## src/rtl/qspi_master.sv

```systemverilog
// Quad-SPI master: turns one 1-4 byte memory request into a nibble stream toward
// a continuous-read flash or one of two PSRAMs, and returns read data plus a done pulse.
module qspi_master (
  input  logic        i_clk,
  input  logic        i_rst,
  input  logic        i_start,
  input  logic        i_is_write,
  input  logic [1:0]  i_target,
  input  logic [23:0] i_addr,
  input  logic [1:0]  i_len,
  input  logic [31:0] i_wdata,
  output logic        o_ready,
  output logic [31:0] o_rdata,
  output logic        o_done,
  output logic        o_err,
  output logic        o_qspi_clk,
  output logic        o_qspi_flash_select,
  output logic        o_qspi_ram_a_select,
  output logic        o_qspi_ram_b_select,
  output logic [3:0]  o_qspi_data_out,
  output logic [3:0]  o_qspi_data_oe,
  input  logic [3:0]  i_qspi_data_in
);

  typedef enum logic [2:0] {
    S_IDLE  = 3'd0,
    S_CMD   = 3'd1,
    S_ADDR  = 3'd2,
    S_MODE  = 3'd3,
    S_DUMMY = 3'd4,
    S_DATA  = 3'd5,
    S_DESEL = 3'd6,
    S_ERR   = 3'd7
  } state_t;

  state_t      r_state;
  logic [2:0]  r_cnt;
  logic        r_is_write;
  logic        r_is_flash;
  logic [23:0] r_addr;
  logic [1:0]  r_len;
  logic [31:0] r_wdata;
  logic        r_ready;
  logic [31:0] r_rdata;
  logic        r_done;
  logic        r_err;
  logic        r_qspi_clk;
  logic [2:0]  r_sel;
  logic [3:0]  r_data_out;
  logic [3:0]  r_data_oe;

  logic        w_reject;
  state_t      w_first;
  logic [5:0]  w_nxt;
  state_t      w_nstate;
  logic [2:0]  w_ncnt;
  logic [31:0] w_sample;

  // Nibble driven for position cnt of a given phase.
  function automatic logic [3:0] f_nib(input state_t st, input logic [2:0] cnt,
                                       input logic is_write, input logic [23:0] addr,
                                       input logic [31:0] wdata);
    logic [7:0]  cmd;
    logic [23:0] ash;
    logic [31:0] wsh;
    logic [3:0]  nib;
    cmd = is_write ? 8'h02 : 8'h0B;
    ash = addr >> (5'd20 - {cnt, 2'b00});
    wsh = wdata >> {cnt[2:1], ~cnt[0], 2'b00};
    nib = 4'h0;
    case (st)
      S_CMD:   nib = (cnt == 3'd0) ? cmd[7:4] : cmd[3:0];
      S_ADDR:  nib = ash[3:0];
      S_MODE:  nib = (cnt == 3'd0) ? 4'hA : 4'h0;
      S_DATA:  nib = is_write ? wsh[3:0] : 4'h0;
      default: nib = 4'h0;
    endcase
    return nib;
  endfunction

  function automatic logic f_oe(input state_t st, input logic is_write);
    logic oe;
    case (st)
      S_CMD, S_ADDR, S_MODE: oe = 1'b1;
      S_DATA:                oe = is_write;
      default:               oe = 1'b0;
    endcase
    return oe;
  endfunction

  // Successor {state, count} after the nibble at (st, cnt); empty phases are skipped.
  function automatic logic [5:0] f_next(input state_t st, input logic [2:0] cnt,
                                        input logic is_write, input logic is_flash,
                                        input logic [1:0] len);
    logic [5:0] nx;
    nx = {S_DESEL, 3'd0};
    case (st)
      S_CMD: begin
        if (cnt == 3'd1) nx = {S_ADDR, 3'd0};
        else             nx = {S_CMD, cnt + 3'd1};
      end
      S_ADDR: begin
        if (cnt != 3'd5)  nx = {S_ADDR, cnt + 3'd1};
        else if (is_flash) nx = {S_MODE, 3'd0};
        else if (is_write) nx = {S_DATA, 3'd0};
        else               nx = {S_DUMMY, 3'd0};
      end
      S_MODE: begin
        if (cnt == 3'd1) nx = {S_DUMMY, 3'd0};
        else             nx = {S_MODE, cnt + 3'd1};
      end
      S_DUMMY: begin
        if (cnt == 3'd3) nx = {S_DATA, 3'd0};
        else             nx = {S_DUMMY, cnt + 3'd1};
      end
      S_DATA: begin
        if (cnt == {len, 1'b1}) nx = {S_DESEL, 3'd0};
        else                    nx = {S_DATA, cnt + 3'd1};
      end
      default: nx = {S_DESEL, 3'd0};
    endcase
    return nx;
  endfunction

  assign w_reject = (i_target == 2'd3) || ((i_target == 2'd0) && i_is_write);
  assign w_first  = (i_target == 2'd0) ? S_ADDR : S_CMD;
  assign w_nxt    = f_next(r_state, r_cnt, r_is_write, r_is_flash, r_len);
  assign w_nstate = state_t'(w_nxt[5:3]);
  assign w_ncnt   = w_nxt[2:0];
  // Read byte k lands in rdata[8k+7:8k], high nibble received first.
  assign w_sample = {28'd0, i_qspi_data_in} << {r_cnt[2:1], ~r_cnt[0], 2'b00};

  // Sequencer: request capture, nibble phases, read assembly and completion.
  always_ff @(posedge i_clk) begin
    if (i_rst) begin
      r_state    <= S_IDLE;
      r_cnt      <= 3'd0;
      r_is_write <= 1'b0;
      r_is_flash <= 1'b0;
      r_addr     <= 24'd0;
      r_len      <= 2'd0;
      r_wdata    <= 32'd0;
      r_ready    <= 1'b1;
      r_rdata    <= 32'd0;
      r_done     <= 1'b0;
      r_err      <= 1'b0;
      r_qspi_clk <= 1'b0;
      r_sel      <= 3'b111;
      r_data_out <= 4'h0;
      r_data_oe  <= 4'h0;
    end else begin
      r_done <= 1'b0;
      r_err  <= 1'b0;
      case (r_state)
        S_IDLE: begin
          if (i_start) begin
            r_is_write <= i_is_write;
            r_is_flash <= (i_target == 2'd0);
            r_addr     <= i_addr;
            r_len      <= i_len;
            r_wdata    <= i_wdata;
            r_ready    <= 1'b0;
            r_cnt      <= 3'd0;
            if (w_reject) begin
              r_state <= S_ERR;
              r_err   <= 1'b1;
            end else begin
              r_state    <= w_first;
              r_qspi_clk <= 1'b0;
              r_data_out <= f_nib(w_first, 3'd0, i_is_write, i_addr, i_wdata);
              r_data_oe  <= {4{f_oe(w_first, i_is_write)}};
              case (i_target)
                2'd0:    r_sel <= 3'b110;
                2'd1:    r_sel <= 3'b101;
                2'd2:    r_sel <= 3'b011;
                default: r_sel <= 3'b111;
              endcase
              if (!i_is_write) begin
                r_rdata <= 32'd0;
              end
            end
          end
        end
        S_ERR, S_DESEL: begin
          r_state <= S_IDLE;
          r_ready <= 1'b1;
        end
        default: begin
          if (!r_qspi_clk) begin
            r_qspi_clk <= 1'b1;
            if ((r_state == S_DATA) && !r_is_write) begin
              r_rdata <= r_rdata | w_sample;
            end
          end else begin
            r_qspi_clk <= 1'b0;
            r_state    <= w_nstate;
            r_cnt      <= w_ncnt;
            if (w_nstate == S_DESEL) begin
              r_sel      <= 3'b111;
              r_data_out <= 4'h0;
              r_data_oe  <= 4'h0;
              r_done     <= 1'b1;
            end else begin
              r_data_out <= f_nib(w_nstate, w_ncnt, r_is_write, r_addr, r_wdata);
              r_data_oe  <= {4{f_oe(w_nstate, r_is_write)}};
            end
          end
        end
      endcase
    end
  end

  assign o_ready             = r_ready;
  assign o_rdata             = r_rdata;
  assign o_done              = r_done;
  assign o_err               = r_err;
  assign o_qspi_clk          = r_qspi_clk;
  assign o_qspi_flash_select = r_sel[0];
  assign o_qspi_ram_a_select = r_sel[1];
  assign o_qspi_ram_b_select = r_sel[2];
  assign o_qspi_data_out     = r_data_out;
  assign o_qspi_data_oe      = r_data_oe;

endmodule

```

## config.mk

```make
export PLATFORM = ihp-sg13g2
export DESIGN_NAME = qspi_master
export DESIGN_NICKNAME = d
export VERILOG_FILES = /design/src/rtl/qspi_master.sv
export SDC_FILE = /design/constraint.sdc
export NUM_CORES = 1
export LEC_CHECK = 0
export BUFFER_PORTS_ARGS = -buffer_cell sg13g2_buf_2
export CAP_MARGIN = 20
export CORE_MARGIN = 20
export CORE_UTILIZATION = 50
export DETAILED_ROUTE_END_ITERATION = 6
export HOLD_SLACK_MARGIN = 0.08
export PLACE_DENSITY = 0.7
export SYNTH_ARGS = -nofsm -noshare
export SYNTH_HDL_FRONTEND = slang
export SYNTH_SLANG_ARGS = --single-unit
```

## constraint.sdc

```tcl
create_clock -name i_clk -period 3.7 [get_ports i_clk]
set_clock_uncertainty 0.05 [all_clocks]
set_input_delay 0 -clock i_clk [delete_from_list [all_inputs] [get_ports i_clk]]
set_output_delay 0 -clock i_clk [all_outputs]
set_load 0.005 [all_outputs]
```

Word-level counts from Yosys, hierarchy flattened --
Index checks and enable logic that the tools add are counted.
Storage, ports and cells: output and inout bits 47, input bits 68, flip-flop bits (word level) 113, word-level logic and storage cells 134
Cells by class: add/subtract/negate cells 2, bitwise gates (word level) 7, shifts and indexed selects 3, equal/unequal tests 27, reductions and logical operators 25, muxes and demuxes 55
Operators by type and width (number):
- $mux 32 | 5
- $pmux 32 s2 | 1
- $mux 4 | 15
- $or 32x32->32 | 1
- $pmux 4 s4 | 2
- $shl 4x5->32 | 1
- $shr 32x5->4 | 1
- $pmux 6 s5 | 1
- $mux 3 | 9
- $shr 24x5->4 | 1
- $eq 3x3->1 const B | 6
- $mux 6 | 3
- $pmux 3 s2 | 3
- $pmux 4 s2 | 2
- $eq 3x2->1 const B | 5
- $mux 5 | 2
- $eq 3x1->1 const B | 3
- $pmux 3 s3 | 1
- $reduce_or 3->1 | 3
- $eq 2x2->1 const B | 4
- $pmux 1 s2 | 4
- $reduce_bool 2->1 | 4
- $logic_not 3->1 | 2
- $mux 1 | 6
- other kinds (22) | 34

Longest topological paths before layout --
Gate-level depths: netlist (run 1).
depth in word-level cells 11, depth in mapped cells 11

Worst setup path after synthesis (run 1) --
Ideal clock, no wire load.
path type register to register, start point register r_cnt[1], end point register r_data_out[3] (netlist: o_qspi_data_out[3]), required time 3.516 ns, clock period less this slack 1.521 ns, arrival 1.338 ns, setup time 0.134 ns, stages on the path, launching flop included 11, setup slack 2.179 ns, buffers on the path 2, cell sequence dfrbpq_1 -> buf_8 -> xnor2_1 -> nand4_1 -> nand3_1 -> nor2b_1 -> buf_8 -> mux4_1 -> and2_1 -> nor4_1 -> a221oi_1
On the way: longest elaborated chain between the ends 10, elaborated cells on any way between the ends 28, those cells by class 2 x add/sub; 9 x eq/ne; 2 x shift; 13 x mux; 1 x bitwise; 1 x reduce/logical
RTL lines:
- from (decl) | RTL line 37 | logic [2:0] r_cnt;
- from (signal assigned) | RTL line 197 | r_cnt <= w_ncnt;
- parallel branches: the longest is 2 deep, another holds $add 3x1->3
- $pmux 6 s5 * | RTL line 97 | case (st)
- parallel branches: the longest is 4 deep, another holds $sub 5x5->5
- $mux 4 * | RTL line 198 | if (w_nstate == S_DESEL) begin
- $mux 4 * | RTL line 189 | if (!r_qspi_clk) begin
- $pmux 4 s2 * | RTL line 154 | case (r_state)
- to (signal assigned) | RTL line 170 | r_data_out <= f_nib(w_first, 3'd0, i_is_write, i_addr, i_wdata);
- to (signal assigned) | RTL line 204 | r_data_out <= f_nib(w_nstate, w_ncnt, r_is_write, r_addr, r_wdata);
- to (decl) | RTL line 49 | logic [3:0] r_data_out;
Mark *: on every way between the ends. The select of a mux whose other input is x is not followed. A chain may end at the register's enable or synchronous reset.

Worst setup path in the final report (run 1) --
start point register r_state[2], end point register r_sel[1]
On the way: longest elaborated chain between the ends 5, elaborated cells on any way between the ends 18, those cells by class 10 x eq/ne; 2 x mux; 1 x bitwise; 5 x reduce/logical
RTL lines:
- from (decl) | RTL line 36 | state_t r_state;
- from (signal assigned) | RTL line 168 | r_state <= w_first;
- from (signal assigned) | RTL line 196 | r_state <= w_nstate;
- $eq 3x3->1 (tied with other cells) | RTL line 97
- $pmux 6 s5 | RTL line 97
- $eq 3x3->1 | RTL line 198
- $reduce_bool 2->1 (no line)
- $reduce_and 5->1 (no line)
- to (signal assigned) | RTL line 148 | r_sel <= 3'b111;
- to (signal assigned) | RTL line 176 | default: r_sel <= 3'b111;
- to (signal assigned) | RTL line 199 | r_sel <= 3'b111;
- to (decl) | RTL line 48 | logic [2:0] r_sel;
Several ways; a longest one is shown, not always the timed one.

==> results of run 1 <==
## metal layers
| metal | vias to the layer above | part of all wire | GRT usage |
|---|---|---|---|
| Metal1 | 2638 | - | - |
| Metal3 | 152 | 0.39 | 0.1284 |
| Metal2 | 2365 | 0.57 | 0.2615 |
| Metal4 | 0 | 0.035 | 0 |
| Metal5 | - | 0 | 0 |
## power by group through the flow
stage                     registers [uW]  logic (uW)  clock network, uW
after floorplan                     1930         807                  0
after global placement              1970         941                  0
after detailed placement            1980         963                  0
after CTS                           1960        1020                993
after global routing                1980        1120               1030
final                               1960        1020                978
## flip-flops by register name (all words and copies together), names as in the netlist
register and flops:
o_done 1, o_err 1, o_qspi_clk 1, o_qspi_data_oe 1, o_qspi_data_out 4, o_rdata 32
o_ready 1, r_addr 24, r_cnt 3, r_is_flash 1, r_is_write 1, r_len 2
r_sel 3, r_state 3, r_wdata 32
## critical path, cell delays in order (launching register included)
cell and delay (ns):
dfrbpq_1 0.22, buf_1 0.18, buf_1 0.15, nor2b_2 0.19, a22oi_1 0.09, o21ai_1 0.17
o21ai_1 0.35, nor3_2 0.26, nand4_1 0.15, dlygate4sd3_1 0.41, a21o_1 0.11
## synth_stat cells, drive strengths merged
library cell,number
nand3,11
mux4,12
buf,53
tiehi,1
nand2,138
nand4,5
and2,8
nor3,14
and3,3
nor4,4
nand2b,7
dfrbpq,110
or2,6
a21o,10
a21oi,102
nor2,59
nor2b,10
mux2,6
inv,14
o21ai,11
xnor2,4
nand3b,1
a22oi,7
a221oi,9
## path summary, 6_finish.rpt
| path | from | to | slack [ns] | cells after the start |
|---|---|---|---|---|
| hold / removal | i_rst | r_len[0] | 0.18 | 3 |
| hold reg to reg | o_rdata[28] | o_rdata[28] | 0.23 | 2 |
| setup reg to reg | r_state[2] | r_sel[1] | 1.25 | 10 |
| setup / recovery | r_state[2] | r_sel[1] | 1.25 | 10 |
## logic make-up (layout without fill, tap and decap cells)
kind of cell    Yosys count  after routing  synth area share
simple gates            266            266            0.2109
compound gates          139            139            0.1342
flops                   110            110            0.5323
buf+inv                  67            260           0.06022
mux                      18             18           0.05592
xor+xnor                  4              4          0.005735
other cells               1            110         0.0007169
## cell type report
class                           instances  area share
Multi-Input combinational cell        427      0.3025
Tie cell                              110     0.05864
Clock inverter                          2   0.0007997
Sequential cell                       110      0.3958
Timing Repair Buffer                  227      0.1815
Inverter                               14    0.005598
Clock buffer                           17     0.05504
## per-stage QoR
stage               instances  setup WS (ns)  hold slack [ns]  area, um2  total power (uW)
finish                    907          1.245           0.1804      13610              3965
global route              907          1.071           0.1736      13610              4124
CTS                       907          1.273           0.1698      13610              3971
detailed placement        820          1.487           0.1253      11740              2941
global placement          820          1.631           0.1214      11740              2915
floorplan                 714          2.179          0.05576      10920              2739
## repair_timing
item | in CTS | in global routing
hold endpoints to repair | 105 | 0
hold buffers | 68 | 0
resized for setup | 0 | 0
==> impl_metrics.tcl, run 1 <==
set metrics [dict create \
    run_status "finished, violations left" \
    failed_checks "max-fanout violations" \
    postCtsSetupRepairBufs 0 \
    cts_made_buffers 17 \
    fin_util 0.7041 \
    dr_wl_metal3_um 8933 \
    ys_ff_latch 110 \
    io_pins 115 \
    dr.pass1.iters 4 \
    grt_remaining_overflow 0 \
    synth_top_cells_by_area "dfrbpq_1, nand2_1, a21oi_1" \
    start_util 0.5236 \
    dr_wl_metal4_um 799 \
    p_leak_uw 0.4511 \
    grt_max_degree 17 \
    antenna_left 0 \
    num_antenna_cells 0 \
    finalMaxSlewViolations 0 \
    relSlewSlack 0.8054 \
    netlist_instances 605 \
    max_freq_mhz 407.3 \
    setup_viol 0 \
    drt_iter0_drc 227 \
    netlist.area_leader.share 0.5323 \
    drc 0 \
    rsz0062_at_grt "false" \
    p_int_uw 3009 \
    min_period_ns 2.455 \
    hold_viol 0 \
    drv_cap 0 \
    final_cell_mix "nand2_1, buf_2, dfrbpq_1, tiehi, a21oi_1" \
    finalCritPeriodShare 0.6635 \
    drv_fanout 1 \
    grt_pass1_vias 5313 \
    vias 5155 \
    drive_gt1_frac 0.1533 \
    path_clk_slew_ns 0.03 \
    die_x_um 182.3 \
    row_count 36 \
    nNetsFinal 975 \
    syn_area_um2 10120 \
    port_buffers 114 \
    required_ns 3.84 \
    hold_path.class "input pin to flip-flop" \
    p_seq_frac 0.495 \
    synth_area_leader_cell "dfrbpq_1" \
    ir_worst_vdd_uv 3805 \
    powerDensity_nw_per_um2 291.2 \
    wire_per_inst_um 25.16 \
    path_class "flip-flop to flip-flop" \
    grt_first_pass_wirelength_um 35760 \
    tightest_slew_ns 0.4880 \
    syn_to_final_growth_pct 34.46 \
    cts_sinks 110 \
    gp_congestion 0.5262 \
    clockRootBuffer "buf_8" \
    multi_input_area_um2 4119 \
    antenna_found_initial 0 \
    via_per_inst 5.684 \
    final.setup.tns_ns 0 \
    critPathArrivalTime_ns 2.59 \
    clk_latency_ns 0.30 \
    ys.warnings.count 1 \
    cp_max_fo 8 \
    syn_area_per_cell_um2 16.73 \
    wirelength_um 22820 \
    fp.dieH_um 182.3 \
    htreeDepth 4 \
    swShare 0.2410 \
    cts_tree "built" \
    routedLengthmetal2_um 13090 \
    fillCellCount 887 \
    synth_cell_type_count 33 \
    grt_use_total 0.09351 \
    pwr-share-clk 0.247 \
    ys_seq_area_frac 0.5323 \
    clk_path_buf_depth 2 \
    coreArea_um2 19330 \
    seqCellArea_um2 5389 \
    dp_hpwl_um 17400 \
    nWellTaps 0 \
    netSwitchingPower_uw 955.6 \
    setup.worst_path.end_class "flip-flop" \
    dieArea_um2 33230 \
    cp-start-kind "flip-flop" \
    mostFrequentLayoutCell "nand2_1" \
    combPwrFrac 0.258 \
]
No activity file was read; power rests on OpenSTA's default activity.
==> run 2: changes to the inputs <==
==> constraint.sdc (replaced) <==
create_clock -name i_clk -period 2.5 [get_ports i_clk]
set_clock_uncertainty 0.05 [all_clocks]
set_input_delay 0 -clock i_clk [delete_from_list [all_inputs] [get_ports i_clk]]
set_output_delay 0 -clock i_clk [all_outputs]
set_load 0.005 [all_outputs]
==> run 2 against run 1 <==
  * The run still ends with max-fanout violations unresolved
  * Routed wire length rose by 2.0%
  * Core utilization rose by 1.6 points
  * Final cell count rose by 2.2%
  * Non-clock buffer count rose by 20
  * Sequential cell count did not move
  * Clock-buffer cell count did not move
  * Critical path type unchanged
  * Largest cell class unchanged
  * Largest power group unchanged
  * Highest routed layer is now Metal5
==> impl_metrics.tcl, run 2 (synthesis gave the netlist of run 1 again) <==
set metrics [dict create \
    run_status "finished, violations left" \
    failed_checks "max-fanout violations" \
    cts_tree "built" \
    dr_wl_metal4_um 912 \
    cts_made_buffers 17 \
    cts_resized 0 \
    clockRootBuffer "buf_8" \
    p_int_uw 4525 \
    setup.worst_path.end_class "flip-flop" \
    p_seq_frac 0.488 \
    placed_area_um2 11830 \
    final.setup.tns_ns 0 \
    num_antenna_cells 0 \
    start_util 0.5236 \
    postCtsSetupRepairBufs 0 \
    powerDensity_nw_per_um2 427.4 \
    dp_cells 826 \
    syn_to_final_growth_pct 37.54 \
    ir_worst_vdd_uv 8139 \
    wirelength_um 23280 \
    finalPower_uw 5951 \
    grt_first_pass_wirelength_um 36020 \
    drive_gt1_frac 0.1564 \
    critPathArrivalTime_ns 2.37 \
    fin_hold_ws_ns 0.2069 \
    tightest_slew_ns 0.5422 \
    pwr-share-clk 0.243 \
    crit_slowest_cell "nor2_1" \
    die_x_um 182.3 \
    finalCritPeriodShare 0.8951 \
    max_freq_mhz 446.9 \
    drc 0 \
    swShare 0.2397 \
    hold_viol 0 \
    hold_path.class "input pin to flip-flop" \
    netSwitchingPower_uw 1426 \
    dieArea_um2 33230 \
    combPwrFrac 0.269 \
    grt_pass1_vias 5232 \
    fillCellCount 858 \
    antenna_left 0 \
    clk_path_buf_depth 2 \
    dp_hpwl_um 17420 \
    path_class "flip-flop to flip-flop" \
    clk_latency_ns 0.30 \
    hold_depth 4 \
    grt_use_total 0.09501 \
    path_clk_slew_ns 0.03 \
    fin_area_um2 13930 \
    ff2ff_path_depth 9 \
    p_leak_uw 0.4424 \
    htreeDepth 4 \
    final_cell_count_no_fill 927 \
    required_ns 2.63 \
    grt_max_degree 17 \
    cts_sinks 110 \
    final_cell_mix "nand2_1, buf_2, dfrbpq_1, tiehi, a21oi_1" \
    mostFrequentLayoutCell "nand2_1" \
    grt_remaining_overflow 0 \
    finalMaxSlewViolations 0 \
    crit_path_frequent_cell "buf_1" \
    multi_input_area_um2 4119 \
    row_count 36 \
    nNetsFinal 995 \
    dr_wl_metal3_um 8891 \
    rsz0062_at_grt "false" \
    cp-start-kind "flip-flop" \
    via_per_inst 5.602 \
    slowest_delay_ns 0.45 \
    nWellTaps 0 \
    drv_cap 0 \
    routedLengthmetal2_um 13440 \
    gp_congestion 0.5278 \
    drv_fanout 1 \
    wire_per_inst_um 25.11 \
    antenna_found_initial 0 \
    setup_viol 0 \
    ctsHoldBuffers 82 \
    vias 5193 \
    drt_iter0_drc 288 \
    coreArea_um2 19330 \
    fp.dieH_um 182.3 \
    io_pins 115 \
    dr.pass1.iters 5 \
    min_period_ns 2.238 \
    path_cells "buf_1, nor2_2, nand2_2, nor2_1, buf_8, buf_1, nand2_1, a21oi_1, dlygate4sd3_1" \
    relSlewSlack 0.7838 \
    seqCellArea_um2 5389 \
    port_buffers 114 \
    cp_max_fo 8 \
]
-- run 2: changes by cell type in the layout (fill, tap and decap cells not counted) --
cell           delta
dlygate4sd3_1    +14
buf_8             +2
buf_2             +4
-- run 2: metal layers --
metal,GRT usage,share of wire,vias to the layer above
Metal1,-,-,2678
Metal2,0.2700,0.58,2356
Metal3,0.1267,0.38,157
Metal4,0.0005389,0.039,2
Metal5,0,0.0014,-
-- run 2: path summary, 6_finish.rpt --
path | start | to | slack, ns
min | i_wdata[19] | r_wdata[19] | 0.21
max reg2reg | r_state[1] | r_wdata[0] | 0.26
max | r_state[1] | r_wdata[0] | 0.26
min reg2reg | o_rdata[26] | o_rdata[26] | 0.23
-- run 2: worst max-delay path: cells and delay by family, from the launching register on --
| family | cells | cell delay (ns) |
|---|---|---|
| AOI/OAI and AO/OA | 1 | 0.10 |
| and+or+nand+nor | 4 | 0.85 |
| buffers and inverters | 4 | 0.90 |
| DFF | 1 | 0.22 |
-- run 2: layout make-up --
type                            instances  area share
Sequential cell                       110      0.3870
Tie cell                              110     0.05733
Clock inverter                          2   0.0007818
Clock buffer                           17     0.05381
Inverter                               14    0.005472
Multi-Input combinational cell        427      0.2958
Timing Repair Buffer                  247      0.1999
-- run 2: power by group through the flow --
stage	combinational (uW)	sequential [uW]	clock, uW
2_1_floorplan	1190	2860	0
3_3_place_gp	1440	2920	0
3_5_place_dp	1460	2930	0
4_1_cts	1580	2910	1470
5_1_grt	1730	2930	1530
6_report	1600	2900	1450
-- run 2: through the flow --
| stage | util | setup slack [ns] |
|---|---|---|
| after CTS | 0.7203 | 0.2865 |
| after floorplan | - | 0.9785 |
| after global placement | 0.6117 | 0.5144 |
| final | 0.7203 | 0.2623 |
| after global routing | 0.7203 | 0.07579 |
| after detailed placement | 0.6117 | 0.4020 |
==> run 3: changes to the inputs <==
--- a/config.mk
+++ b/config.mk
@@ -12,6 +12,7 @@
 export DETAILED_ROUTE_END_ITERATION = 6
 export HOLD_SLACK_MARGIN = 0.08
 export PLACE_DENSITY = 0.7
+export REMOVE_ABC_BUFFERS = 1
 export SYNTH_ARGS = -nofsm -noshare
 export SYNTH_HDL_FRONTEND = slang
 export SYNTH_SLANG_ARGS = --single-unit
==> run 3 against run 2 <==
  * The flow still finishes with violations (max-fanout violations)
  * Sequential cell count did not move
  * Non-clock buffer count is 6 lower
  * Sequential share of layout area is 0.41 points higher
  * Worst setup slack got worse by 0.066 ns
  * Combinational power fell by 3%
  * Die area did not move
  * Clock-buffer cell count unchanged
  * Core utilization fell by 0.76 points
  * First-iteration DRC count decreased by 25%
  * Total power shrank 0.94%
  * Register-to-register slack got worse by 0.07 ns
==> impl_metrics.tcl, run 3 (synthesis gave the netlist of run 1 again) <==
set metrics [dict create \
    required_ns 2.63 \
    dr.pass1.iters 4 \
    seqCellArea_um2 5389 \
    ff2ff_path_depth 10 \
    grt_first_pass_wirelength_um 34960 \
    p_seq_frac 0.491 \
    setup_ws_ns 0.1959 \
    cts_resized 0 \
    path_delay_family "simple AND/OR/NAND/NOR gates" \
    multi_input_area_um2 4119 \
    critical_path_depth 10 \
    finalMaxSlewViolations 0 \
    cts_sinks 110 \
    rsz0062_at_grt "false" \
    dr_wl_metal4_um 481 \
    die_x_um 182.3 \
    mostFrequentLayoutCell "nand2_1" \
    slowest_delay_ns 0.40 \
    drt_iter0_drc 216 \
    grt_remaining_overflow 0 \
    hold_path.class "input pin to flip-flop" \
    start_util 0.5236 \
    grt_pass1_vias 5319 \
    swShare 0.2399 \
    dp_cells 826 \
    ir_worst_vdd_uv 4877 \
    clockRootBuffer "buf_8" \
    final_cell_mix "nand2_1, buf_2, dfrbpq_1, tiehi, a21oi_1" \
    antenna_found_initial 0 \
    cts_made_buffers 17 \
    io_pins 115 \
    htreeDepth 4 \
    fp.dieH_um 182.3 \
    final_cell_count_no_fill 921 \
    setup.worst_path.end_class "flip-flop" \
    cp_max_fo 7 \
    row_count 36 \
    hold_depth 4 \
    failed_checks "max-fanout violations" \
    path_cells "buf_1, nor2b_1, a21oi_1, o21ai_1, nand3_1, or2_1, nor3_2, nand4_1, dlygate4sd3_1, a21o_1" \
    pwr-share-clk 0.245 \
    drv_cap 0 \
    finalCritPeriodShare 0.9216 \
    path_class "flip-flop to flip-flop" \
    clk_latency_ns 0.30 \
    clk_path_buf_depth 2 \
    preCtsSetupSlack_ns 0.3519 \
    wire_per_inst_um 24.35 \
    drive_gt1_frac 0.1509 \
    wirelength_um 22430 \
    p_int_uw 4481 \
    drv_fanout 1 \
    setup_viol 0 \
    routedLengthmetal2_um 12500 \
    port_buffers 114 \
    syn_to_final_growth_pct 36.09 \
    min_period_ns 2.304 \
    dieArea_um2 33230 \
    dp_hpwl_um 16840 \
    vias 5073 \
    hold_viol 0 \
    p_leak_uw 0.4476 \
    path_buf_inv 2 \
    tightest_slew_ns 0.5112 \
    drc 0 \
    netSwitchingPower_uw 1414 \
    run_status "finished, violations left" \
    path_clk_slew_ns 0.03 \
    antenna_left 0 \
    combPwrFrac 0.264 \
    cts_tree "built" \
    gp_congestion 0.5438 \
    num_antenna_cells 0 \
    grt_use_total 0.09042 \
    grt_max_degree 17 \
    critPathArrivalTime_ns 2.43 \
    crit_slowest_cell "dlygate4sd3_1" \
    fin_area_um2 13780 \
    cp-start-kind "flip-flop" \
    max_freq_mhz 434.0 \
    placed_area_um2 11790 \
    relSlewSlack 0.7961 \
    via_per_inst 5.508 \
    coreArea_um2 19330 \
    nWellTaps 0 \
    powerDensity_nw_per_um2 427.9 \
    fillCellCount 856 \
    final.setup.tns_ns 0 \
    nNetsFinal 989 \
    dr_wl_metal3_um 9418 \
]
## run 3: changes by cell type in the layout (fill, tap and decap cells not counted)
| cell | previous run | this run |
|---|---|---|
| buf_2 | 118 | 114 |
| dlygate4sd3_1 | 82 | 75 |
| buf_1 | 45 | 52 |
| buf_8 | 3 | 1 |
## run 3: worst paths after layout
| kind | start | end | slack [ns] |
|---|---|---|---|
| hold / removal | i_addr[18] | r_addr[18] | 0.20 |
| setup reg to reg | r_cnt[0] | r_sel[1] | 0.20 |
| hold reg to reg | o_rdata[19] | o_rdata[19] | 0.23 |
| setup / recovery | r_cnt[0] | r_sel[1] | 0.20 |
## run 3: worst register-to-register path, delay by kind of cell, from the launching register on
family,cells,stage delay [ns]
simple gates,5,1.07
flops,1,0.23
compound gates,3,0.28
buf+inv,2,0.56
## run 3: area by class of cell
cell class              count  share of cell area
clock buffers              17             0.05438
clock inverters             2           0.0007901
inverters                  14            0.005531
multi-input cells         427              0.2989
flip-flops and latches    110              0.3911
tie cells                 110             0.05794
repair buffers            241              0.1913
## run 3: metal layers
metal,up-vias,GRT usage,share of wire
Metal1,2657,-,-
Metal2,2311,0.2360,0.56
Metal3,103,0.1368,0.42
Metal4,2,0.0004041,0.021
Metal5,-,0,0.0010
## run 3: power groups by stage
| stage | clock (uW) | sequential (uW) | combinational [uW] |
|---|---|---|---|
| 4_1_cts | 1470 | 2890 | 1540 |
| 2_1_floorplan | 0 | 2890 | 1020 |
| 3_3_place_gp | 0 | 2910 | 1430 |
| 3_5_place_dp | 0 | 2920 | 1450 |
| 6_report | 1440 | 2890 | 1560 |
| 5_1_grt | 1530 | 2910 | 1700 |
## run 3: repair_timing
| item | in CTS | in global routing |
|---|---|---|
| setup buffers | 0 | 1 |
| hold buffers | 75 | 0 |
| endpoints found under the hold margin | 103 | 0 |
| endpoints found under the setup margin | 0 | 1 |
## run 3: per-stage QoR
step | util | total power [uW] | hold slack, ns
after floorplan | - | 3919 | 0.002717
after global placement | 0.6096 | 4336 | 0.1210
after detailed placement | 0.6096 | 4369 | 0.1242
after CTS | 0.7123 | 5911 | 0.1830
after global routing | 0.7127 | 6143 | 0.1926
final | 0.7127 | 5895 | 0.2046
